### config.mk
export PLATFORM = asap7
export DESIGN_NAME = glitch_filter
export DESIGN_NICKNAME = d
export VERILOG_FILES = /design/src/rtl/glitch_filter.sv
export SDC_FILE = /design/constraint.sdc
export NUM_CORES = 1
export LEC_CHECK = 0
export BUFFER_PORTS_ARGS = -buffer_cell BUFx4_ASAP7_75t_R
export CAP_MARGIN = 20
export CORE_AREA = 0.8 0.8 4.9 5.1
export CORNER = TC
export DETAILED_ROUTE_END_ITERATION = 16
export DIE_AREA = 0 0 5.7 5.9
export SLEW_MARGIN = 5
export SYNTH_ARGS = -nofsm -noshare
export SYNTH_HDL_FRONTEND = slang
export SYNTH_SLANG_ARGS = --single-unit
### constraint.sdc
# times in ps, capacitances in fF
create_clock -name clk -period 159 [get_ports clk]
set_clock_uncertainty 15 [all_clocks]
set_input_delay 39.75 -clock clk [delete_from_list [all_inputs] [get_ports clk]]
set_output_delay 39.75 -clock clk [all_outputs]
set_load 1 [all_outputs]
### src/rtl/glitch_filter.sv
// Glitch filter for the NAND output stage: 2-flop synchroniser, stability qualification,
// edge strobes and an optional saturating reject counter (enabled by GLITCH_FILTER_CNT_EN).
module glitch_filter #(
    parameter int STABLE_CYCLES = 4,
    parameter int CNT_W         = 8
) (
    input  logic             clk,
    input  logic             rst_n,
    input  logic             din,
    input  logic             clr_cnt,
    output logic             dout,
    output logic             rise_pulse,
    output logic             fall_pulse,
    output logic [CNT_W-1:0] glitch_cnt
);

    localparam int CW = $clog2(STABLE_CYCLES);
    localparam logic [CW-1:0] CNT_LAST = CW'(STABLE_CYCLES - 1);
    localparam logic [CW-1:0] CNT_ZERO = {CW{1'b0}};
    localparam logic [CW-1:0] CNT_ONE  = CW'(1);

    logic          s1_r;
    logic          s2_r;
    logic [CW-1:0] cnt_r;
    logic          dout_r;
    logic          rise_r;
    logic          fall_r;
    logic          reject_s;

    // A qualification run that collapses back to the current level is a rejected glitch.
    assign reject_s = (s2_r == dout_r) && (cnt_r != CNT_ZERO);

    // Two-flop synchroniser for the asynchronous gate output.
    always_ff @(posedge clk or negedge rst_n) begin
        if (!rst_n) begin
            s1_r <= 1'b0;
            s2_r <= 1'b0;
        end else begin
            s1_r <= din;
            s2_r <= s1_r;
        end
    end

    // Stability qualification; any return to the current level restarts the run.
    always_ff @(posedge clk or negedge rst_n) begin
        if (!rst_n) begin
            cnt_r  <= CNT_ZERO;
            dout_r <= 1'b0;
            rise_r <= 1'b0;
            fall_r <= 1'b0;
        end else begin
            rise_r <= 1'b0;
            fall_r <= 1'b0;
            if (s2_r == dout_r) begin
                cnt_r <= CNT_ZERO;
            end else if (cnt_r == CNT_LAST) begin
                dout_r <= s2_r;
                cnt_r  <= CNT_ZERO;
                rise_r <= s2_r;
                fall_r <= ~s2_r;
            end else begin
                cnt_r <= cnt_r + CNT_ONE;
            end
        end
    end

    assign dout       = dout_r;
    assign rise_pulse = rise_r;
    assign fall_pulse = fall_r;

`ifdef GLITCH_FILTER_CNT_EN
    localparam logic [CNT_W-1:0] GCNT_MAX = {CNT_W{1'b1}};
    logic [CNT_W-1:0] gcnt_r;

    // Saturating reject counter; clear wins over a coincident increment.
    always_ff @(posedge clk or negedge rst_n) begin
        if (!rst_n) begin
            gcnt_r <= {CNT_W{1'b0}};
        end else if (clr_cnt) begin
            gcnt_r <= {CNT_W{1'b0}};
        end else if (reject_s && (gcnt_r != GCNT_MAX)) begin
            gcnt_r <= gcnt_r + CNT_W'(1);
        end else begin
            gcnt_r <= gcnt_r;
        end
    end

    assign glitch_cnt = gcnt_r;
`else
    logic unused_cnt_s;

    assign unused_cnt_s = clr_cnt ^ reject_s;
    assign glitch_cnt   = {CNT_W{1'b0}};
`endif

endmodule

### asap7_excerpts/config.mk
# From asap7/config.mk (excerpt)
# The design's config.mk overrides what is set with ?=.
export DONT_USE_CELLS          = *x1p*_ASAP7* *xp*_ASAP7*
export DONT_USE_CELLS          += SDF* ICG*
export IO_PLACER_H             ?= M4
export IO_PLACER_V             ?= M5
export MIN_ROUTING_LAYER       ?= M2
export MIN_CLK_ROUTING_LAYER   ?= M4
export MAX_ROUTING_LAYER       ?= M7
### asap7_excerpts/tech.lef
# From asap7/lef/asap7_tech_1x_201209.lef (excerpt)
LAYER M1
  TYPE ROUTING ;
  DIRECTION VERTICAL ;
  PITCH 0.036 ;
  WIDTH 0.018 ;
END M1
LAYER M2
  TYPE ROUTING ;
  DIRECTION HORIZONTAL ;
  WIDTH 0.018 ;
  PITCH 0.045 0.036 ;
END M2
LAYER M3
  TYPE ROUTING ;
  DIRECTION VERTICAL ;
  PITCH 0.036 ;
  WIDTH 0.018 ;
END M3
LAYER M4
  TYPE ROUTING ;
  DIRECTION HORIZONTAL ;
  PITCH 0.048 ;
  WIDTH 0.024 ;
END M4
LAYER M5
  TYPE ROUTING ;
  DIRECTION VERTICAL ;
  PITCH 0.048 ;
  WIDTH 0.024 ;
END M5
LAYER M6
  TYPE ROUTING ;
  DIRECTION HORIZONTAL ;
  PITCH 0.064 ;
  WIDTH 0.032 ;
END M6
LAYER M7
  TYPE ROUTING ;
  DIRECTION VERTICAL ;
  PITCH 0.064 ;
  WIDTH 0.032 ;
  TYPE ROUTING ;
  DIRECTION VERTICAL ;
END M7
# From asap7/lef/asap7sc7p5t_28_R_1x_220121a.lef (excerpt)
SITE asap7sc7p5t
  CLASS CORE ;
  SIZE 0.054 BY 0.270 ;
END asap7sc7p5t
### asap7_excerpts/setRC.tcl
# From asap7/setRC.tcl (excerpt)
# Resistance in kohm and capacitance in fF, per um of wire. Final timing uses extracted values instead.
set_layer_rc -layer M2 -resistance 4.62311E-02 -capacitance 1.84542E-01
set_layer_rc -layer M3 -resistance 3.63251E-02 -capacitance 1.53955E-01
set_layer_rc -layer M4 -resistance 2.03083E-02 -capacitance 1.89434E-01
set_layer_rc -layer M5 -resistance 1.93005E-02 -capacitance 1.71593E-01
set_layer_rc -layer M6 -resistance 1.18619E-02 -capacitance 1.76146E-01
set_layer_rc -layer M7 -resistance 1.25311E-02 -capacitance 1.47030E-01
set_wire_rc -signal -resistance 3.23151E-02 -capacitance 1.73323E-01
set_wire_rc -clock -resistance 5.13971E-02 -capacitance 1.44549E-01
### asap7_excerpts/cells.lib
/* An excerpt, not the whole library; the values are those that the flow read. It holds, for a
   selection of cell families, the type with the most instances after synthesis. Some cells of the
   worst setup path after layout are included. Some of that path's arcs have their delay table, with
   only the index points near the path's slews and loads. The other tables are samples, cut to their
   first index points. All files have the units and conditions of the first. Everything else is left
   out. */
/* asap7/lib/NLDM/asap7sc7p5t_INVBUF_RVT_TT_nldm_220122.lib.gz */
library (asap7sc7p5t_INVBUF_RVT_TT_nldm_211120) {
  delay_model : table_lookup;
  capacitive_load_unit (1,ff);
  leakage_power_unit : "1pW";
  time_unit : "1ps";
  voltage_unit : "1V";
  nom_temperature : 25;
  nom_voltage : 0.7;
  operating_conditions (PVT_0P7V_25C) {
    process : 1;
    temperature : 25;
    voltage : 0.7;
  }
  lu_table_template (delay_template_7x7_x1) {
    variable_1 : input_net_transition;
    variable_2 : total_output_net_capacitance;
  }
  cell (BUFx2_ASAP7_75t_R) {
    area : 0.0729;
    leakage_power () {
      value : 136.426;
    }
    pin (Y) {
      direction : output;
      function : "A";
    }
    pin (A) {
      direction : input;
      capacitance : 0.534279;
      rise_capacitance : 0.534279;
      fall_capacitance : 0.53423;
    }
  }
  cell (BUFx6f_ASAP7_75t_R) {
    area : 0.1458;
    pin (Y) {
      direction : output;
      function : "A";
      timing () {
        related_pin : "A";
        timing_sense : positive_unate;
        timing_type : combinational;
        cell_rise (delay_template_7x7_x1) {
          index_1 ("10, 20");
          index_2 ("2.88, 5.76");
          values ( \
            "16.4199, 18.8364", \
            "19.7255, 22.1322" \
          );
        }
      }
    }
    pin (A) {
      direction : input;
      capacitance : 1.20287;
      rise_capacitance : 1.20169;
      fall_capacitance : 1.20287;
    }
  }
  cell (INVx1_ASAP7_75t_R) {
    area : 0.04374;
    leakage_power () {
      value : 51.1588;
    }
    pin (Y) {
      direction : output;
      function : "!A";
    }
    pin (A) {
      direction : input;
      capacitance : 0.619928;
      rise_capacitance : 0.619928;
      fall_capacitance : 0.619647;
    }
  }
  cell (INVx2_ASAP7_75t_R) {
    area : 0.05832;
    pin (Y) {
      direction : output;
      function : "!A";
      timing () {
        related_pin : "A";
        timing_sense : negative_unate;
        timing_type : combinational;
        cell_rise (delay_template_7x7_x1) {
          index_1 ("10, 20, 40");
          index_2 ("1.44, 2.88");
          values ( \
            "8.27935, 11.1874", \
            "11.0707, 14.8192", \
            "14.8689, 20.0835" \
          );
        }
      }
    }
    pin (A) {
      direction : input;
      capacitance : 1.19281;
      rise_capacitance : 1.19281;
      fall_capacitance : 1.19161;
    }
  }
}
/* asap7/lib/NLDM/asap7sc7p5t_SEQ_RVT_TT_nldm_220123.lib */
library (asap7sc7p5t_SEQ_RVT_TT_nldm_220123) {
  lu_table_template (delay_template_7x7) {
    variable_1 : input_net_transition;
    variable_2 : total_output_net_capacitance;
  }
  power_lut_template (passive_power_template_7x1) {
    variable_1 : input_transition_time;
  }
  cell (DFFASRHQNx1_ASAP7_75t_R) {
    area : 0.37908;
    leakage_power () {
      value : 288.555;
    }
    pin (QN) {
      direction : output;
      function : "IQN";
      timing () {
        related_pin : "CLK";
        timing_sense : non_unate;
        timing_type : rising_edge;
        cell_fall (delay_template_7x7) {
          index_1 ("5, 10, 20, 40");
          index_2 ("0.72, 1.44, 2.88, 5.76");
          values ( \
            "52.3163, 58.133, 67.2161, 80.6453", \
            "54.0278, 59.8579, 68.9454, 82.3745", \
            "57.3852, 63.2169, 72.3062, 85.7377", \
            "63.0432, 68.8819, 77.9739, 91.4094" \
          );
        }
      }
    }
    pin (CLK) {
      direction : input;
      capacitance : 0.462899;
      rise_capacitance : 0.462899;
      fall_capacitance : 0.461096;
      internal_power () {
        when : "(!D * !RESETN * !SETN * !QN)";
        rise_power (passive_power_template_7x1) {
          index_1 ("5, 10, 20");
          values ( \
            "0.267014, 0.264108, 0.259228" \
          );
        }
      }
    }
    pin (D) {
      direction : input;
      capacitance : 0.561679;
      rise_capacitance : 0.561679;
      fall_capacitance : 0.558755;
    }
    pin (RESETN) {
      direction : input;
      capacitance : 0.73979;
      rise_capacitance : 0.73979;
      fall_capacitance : 0.737324;
    }
    pin (SETN) {
      direction : input;
      capacitance : 1.07945;
      rise_capacitance : 1.07724;
      fall_capacitance : 1.07945;
    }
    ff (IQN,IQNN) {
      clear : "!SETN";
      clocked_on : "CLK";
      next_state : "!D";
      preset : "!RESETN";
    }
  }
}
/* asap7/lib/NLDM/asap7sc7p5t_SIMPLE_RVT_TT_nldm_211120.lib.gz */
library (asap7sc7p5t_SIMPLE_RVT_TT_nldm_211120) {
  cell (AND2x4_ASAP7_75t_R) {
    area : 0.1458;
    leakage_power () {
      value : 299.573;
    }
    pin (Y) {
      direction : output;
      function : "(A * B)";
    }
    pin (A) {
      direction : input;
      capacitance : 1.02282;
      rise_capacitance : 1.02282;
      fall_capacitance : 1.00014;
    }
    pin (B) {
      direction : input;
      capacitance : 0.986417;
      rise_capacitance : 0.98545;
      fall_capacitance : 0.986417;
    }
  }
}
Word level (Yosys, flattened, before mapping)
Index checks and enable logic that the tools add are counted.
- flip-flop bits (word level): 7
- logic and storage cells: 18
- input port bits: 4
- muxes and demuxes: 6
- reductions and logical operators: 1
- eq/ne operators: 2
- $add $sub $neg: 1
- bitwise operators: 2
- operators by type and width (operator ; count):
    1-bit two-way mux ; 4
    2-bit two-way mux ; 2
    2-bit by 1-bit adder with 2-bit output, second input constant ; 1
    2-bit equality test, second input constant ; 1
    1-bit NOT ; 2
    2-bit AND reduction ; 1
    1-bit equality test ; 1

Depth between registers and ports, before layout
- depth in word-level cells: 3
- depth in mapped cells: 2

Worst setup path before layout
No wires, ideal clock.
- path type: register to register
- start: register cnt_r[0]
- end: register cnt_r[1]
- arrival: 127.4 ps
- data required time: 125.5 ps
- path slack: -1.9 ps
- setup time: 18.5 ps
- stages on the path, launching flop included: 3
- clock period less this slack: 160.9 ps
- buffers on the path: 0
- cells stage by stage: DFFASRHQNx1 > XOR2x2 > AND2x4
- longest elaborated chain between the ends: 3
- elaborated cells on any way between the ends: 4
- classes of those cells: 1 x add/sub; 1 x eq/ne; 2 x mux
- ends and longest elaborated chain (element ; line ; source):
    from (decl) ; 24 ; logic [CW-1:0] cnt_r;
    from (signal assigned) ; 62 ; cnt_r <= cnt_r + CNT_ONE;
    2-bit by 1-bit adder with 2-bit output or 2-bit equality test (tied branches) ; 62, 56 ;
    2-bit two-way mux * ; 56 ; end else if (cnt_r == CNT_LAST) begin
    2-bit two-way mux * ; 54 ; if (s2_r == dout_r) begin
Mark *: on every way between the ends. The rest lies on a longest branch, timed or not.
A chain may end at the register's enable or synchronous reset.

Worst setup path after layout
- start: register dout_r, in the netlist dout
- end: output port dout
- RTL lines (element ; line ; source):
    from (decl) ; 25 ; logic dout_r;
    from (signal assigned) ; 57 ; dout_r <= s2_r;
    to (decl) ; 11 ; output logic dout,
No word-level cell between the ends.

Use of the excerpt's cells after synthesis
- cells by type (library cell ; count ; area of all instances (µm²)):
    BUFx2 ; 8 ; 0.583
    DFFASRHQNx1 ; 7 ; 2.654
    INVx1 ; 4 ; 0.175
    AND2x4 ; 2 ; 0.292
    INVx2 ; 1 ; 0.058
    other types (8) ; 9 ; 0.933
    total ; 31 ; 4.695

Slew, load and delay along the final worst setup path
With extracted wires. A load is pins plus wire; the timer also models wire resistance, so a delay can differ from the table's value at that load.
- path type: register to output
- clock arrival at the launching flip-flop: 36.7 ps
- arc by arc (library cell ; pins ; transitions ; input wire delay (ps) ; input transition (ps) ; load capacitance (fF) ; arc delay (ps) ; arrival at the output (ps)):
    DFFASRHQNx1 ; CLK->QN ; rise->fall ; 0.0 ; 14.2 ; 2.08 ; 65.2 ; 101.9
    INVx2 ; A->Y ; fall->rise ; 0.2 ; 33.1 ; 1.97 ; 15.2 ; 117.3
    BUFx6f ; A->Y ; rise->rise ; 0.2 ; 17.4 ; 1.08 ; 17.4 ; 134.8
- arrival: 134.9 ps
- data required time: 104.2 ps
- path slack: -30.7 ps

==> metrics.md <==
| Metric | Value |
|---|---|
| Status | finished, violations left |
| Violated checks | setup timing |
| Ranking of synthesized cells by area | DFFASRHQNx1_ASAP7_75t_R (57%), BUFx2_ASAP7_75t_R (12%), AND2x4_ASAP7_75t_R (6.2%) |
| Max-slew violation count | 0 |
| Initial Utilization | 28.6% |
| Maxcap violations | 0 |
| Sequential cell area fraction in the yosys report | 56.5% |
| Master of the slowest instance on the critical path | DFFASRHQNx1_ASAP7_75t_R |
| Core footprint | 16.4 sq um |
| Tightest hold margin | 13.2 ps |
| Buffer depth of the longest clock path | 2 |
| Initial drt markers | 0 |
| Top library cells by usage in the layout, fill and taps aside | TIELOx1_ASAP7_75t_R (8), BUFx2_ASAP7_75t_R (7), DFFASRHQNx1_ASAP7_75t_R (7), TIEHIx1_ASAP7_75t_R (7), INVx1_ASAP7_75t_R (4) |
| Clk Tree Root Cell | BUFx2_ASAP7_75t_R |
| HPWL after detailed placement | 49.3 microns |
| Highest cell delay on the worst timing path | 65 ps |
| Die Area | 33.6 sq um |
| Count of final hold-check violations | 0 |
| Clock latency on the worst-skew pair | 37 ps |
| Cell area after technology mapping | 4.70 sq um |
| Cell type group with the largest total delay on the critical path | flip-flops |
| Number of remaining DRC errors | 0 |
| CP arrival | 135 ps |
| Transition time at the pin with the least slew margin | 52.3 ps |
| Worst min-delay path category | primary input to register |
| Post-layout minimum cycle time | 190 ps |
| Area share of the largest cell type after synthesis | 56.5% |
| Leading cell type in the layout, fill and taps excluded | TIELOx1_ASAP7_75t_R |
| Detailed-route wire length | 63 microns |
| Power per cell area | 28600 mW/mm^2 |
| CTS buffer count | 3 |
| Distinct cells, synth | 13 |
| Last weighted congestion value of the routability-driven placer | 0.466 |
| Total inserted antenna cells | 0 |
| Setup TNS | -95.5 ps |
| Number of routed nets with antenna violations | 0 |
| Dpl ws | -8.41 ps |
| IO Port Bufs | 5 |
| Sink Count | 7 |
| First-pass detailed-route iteration total | 1 |
| Critical Setup Path Class | register to primary output |
| Kind of end point of the critical path | primary output |
| Post-synthesis cell type with the largest combined area | DFFASRHQNx1_ASAP7_75t_R |
| Type of origin of the critical path | register |
| Synthesized netlist cell count | 31 |
| Unrepaired setup endpoints after global routing | true |
| Required time of the worst setup path | 104 ps |
| Routed WL per cell | 0.788 microns |
| Leakage power figure | 4.11 nW |
| Congestion Overflow GR | 0 |
| Worst Path Buf+Inv | 2 |
| PnR worst setup slack | -30.7 ps |
| Clock transition at path regs | 14 ps |
| Total setup violations reported at the end of the flow | 7 |
| Series of cell instances along the critical path | INVx2 > BUFx6f |
| Maximum clock frequency | 5270 MHz |
| TritonCTS clock tree | done |
| Max_slew headroom | 83.7% |
| Maximum net fanout on the critical path | 2 |
| Final period util | 119% |
| Global-route usage over all layers | 3.03% |
| Htree depth | 1 |
| Wire length of the first global-routing pass | 117 microns |
| Maximum number of pins on one net before global-route repair | 8 |
| Synth-to-Final Area Change | 45.3% |
| Vias in the first global route | 305 |
| I/O pin count | 15 |
| Yosys reg bits | 7 |
| Die H | 5.90 microns |
| Placement Rows | 15 |
| Via count | 276 |
| Final instance area | 6.82 sq um |
| Mean cell area of the mapped netlist | 0.151 sq um |
| Fraction of layout instances using a drive strength above 1 | 42.0% |
| Peak supply drop | 5.12 mV |
| Count of warnings emitted by yosys | 1 |
| Via density | 3.45 |
| Die width | 5.70 microns |
| Instance area at placement | 6.15 sq um |
| Layout net count | 55 |
## worst register-to-register path: stages, from the launching register on
cell and delay [ps]:
DFFASRHQNx1_ASAP7_75t_R 63, BUFx3_ASAP7_75t_R 26, XOR2x1_ASAP7_75t_R 27, AND2x4_ASAP7_75t_R 22
## flip-flops by register name (all words and copies together) (netlist names)
register and flops:
cnt_r 2, dout 1, fall_pulse 1, rise_pulse 1
s1_r 1, s2_r 1
## cell families (layout without fill, tap and decap cells)
kind of cell           count (synthesis)  count (layout)  share of synthesized area [%]
other                                  2              15                           1.86
AND/OR/NAND/NOR                        5               5                           12.4
AO/OA/AOI/OAI                          2               2                           4.66
XOR/XNOR                               2               2                           7.14
flip-flops                             7               7                           56.5
buffers and inverters                 13              19                           17.4
## synthesized netlist by cell type
cell type,count
DFFASRHQNx1_ASAP7_75t_R,7
XOR2x1_ASAP7_75t_R,1
TIEHIx1_ASAP7_75t_R,1
BUFx2_ASAP7_75t_R,8
OA21x2_ASAP7_75t_R,1
AND3x2_ASAP7_75t_R,2
INVx1_ASAP7_75t_R,4
NOR2x1_ASAP7_75t_R,1
AND2x4_ASAP7_75t_R,2
XOR2x2_ASAP7_75t_R,1
TIELOx1_ASAP7_75t_R,1
INVx2_ASAP7_75t_R,1
AOI21x1_ASAP7_75t_R,1
## metrics by stage
stage	instances	power [mW]	util [%]
after floorplan	44	0.126	-
after detailed placement	72	0.142	37.5
after global routing	80	0.204	41.6
final	80	0.195	41.6
after global placement	72	0.141	37.5
after CTS	80	0.197	41.6
## power by group
group | internal (mW) | total, mW | switching, mW | leakage (nW)
combinational | 0.0522 | 0.0812 | 0.0290 | 2.68
clock | 0.0253 | 0.0440 | 0.0187 | 0.273
sequential | 0.0586 | 0.0702 | 0.0116 | 1.16
total | 0.136 | 0.195 | 0.0593 | 4.11
## path summary, 6_finish.rpt
check	start	end	slack (ps)	cells past startpoint
worst max-delay path	dout$_DFFE_PN0P_	dout	-31	2
worst min-delay path	din	s1_r$_DFF_PN0_	13	2
worst max register to register	dout$_DFFE_PN0P_	cnt_r[1]$_DFF_PN0_	-11	3
worst min register to register	s1_r$_DFF_PN0_	s2_r$_DFF_PN0_	33	1
max in group asynchronous	rst_n	s2_r$_DFF_PN0_	95	3
min in group asynchronous	rst_n	rise_pulse$_DFF_PN0_	20	3
## cell type report
cell class,count,area [sq um]
Clock buffer,4,0.292
Fill cell,89,9.58
Inverter,5,0.233
Multi-Input combinational cell,9,1.14
Sequential cell,7,2.65
Tap cell,30,0.875
Tie cell,15,0.656
Timing Repair Buffer,10,0.977
## layer usage
metal / global-route usage (%) / routed length, microns / up-vias
M2: 4.62 / 21 / 146
M5: 2.37 / 6 / 0
M7: 0 / 0 / -
M3: 5.03 / 27 / 20
M1: - / - / 102
M4: 3.33 / 8 / 8
M6: 0 / 0 / 0
## repair_timing
action                                  4_1_cts  5_1_grt
hold endpoints to repair                      8        0
endpoints found under the setup margin        7        8
resized for setup                             4        0
setup buffers                                 1        0
hold buffers                                  3        0
pin swaps                                     1        2
Power figures use the tool's default switching activity.
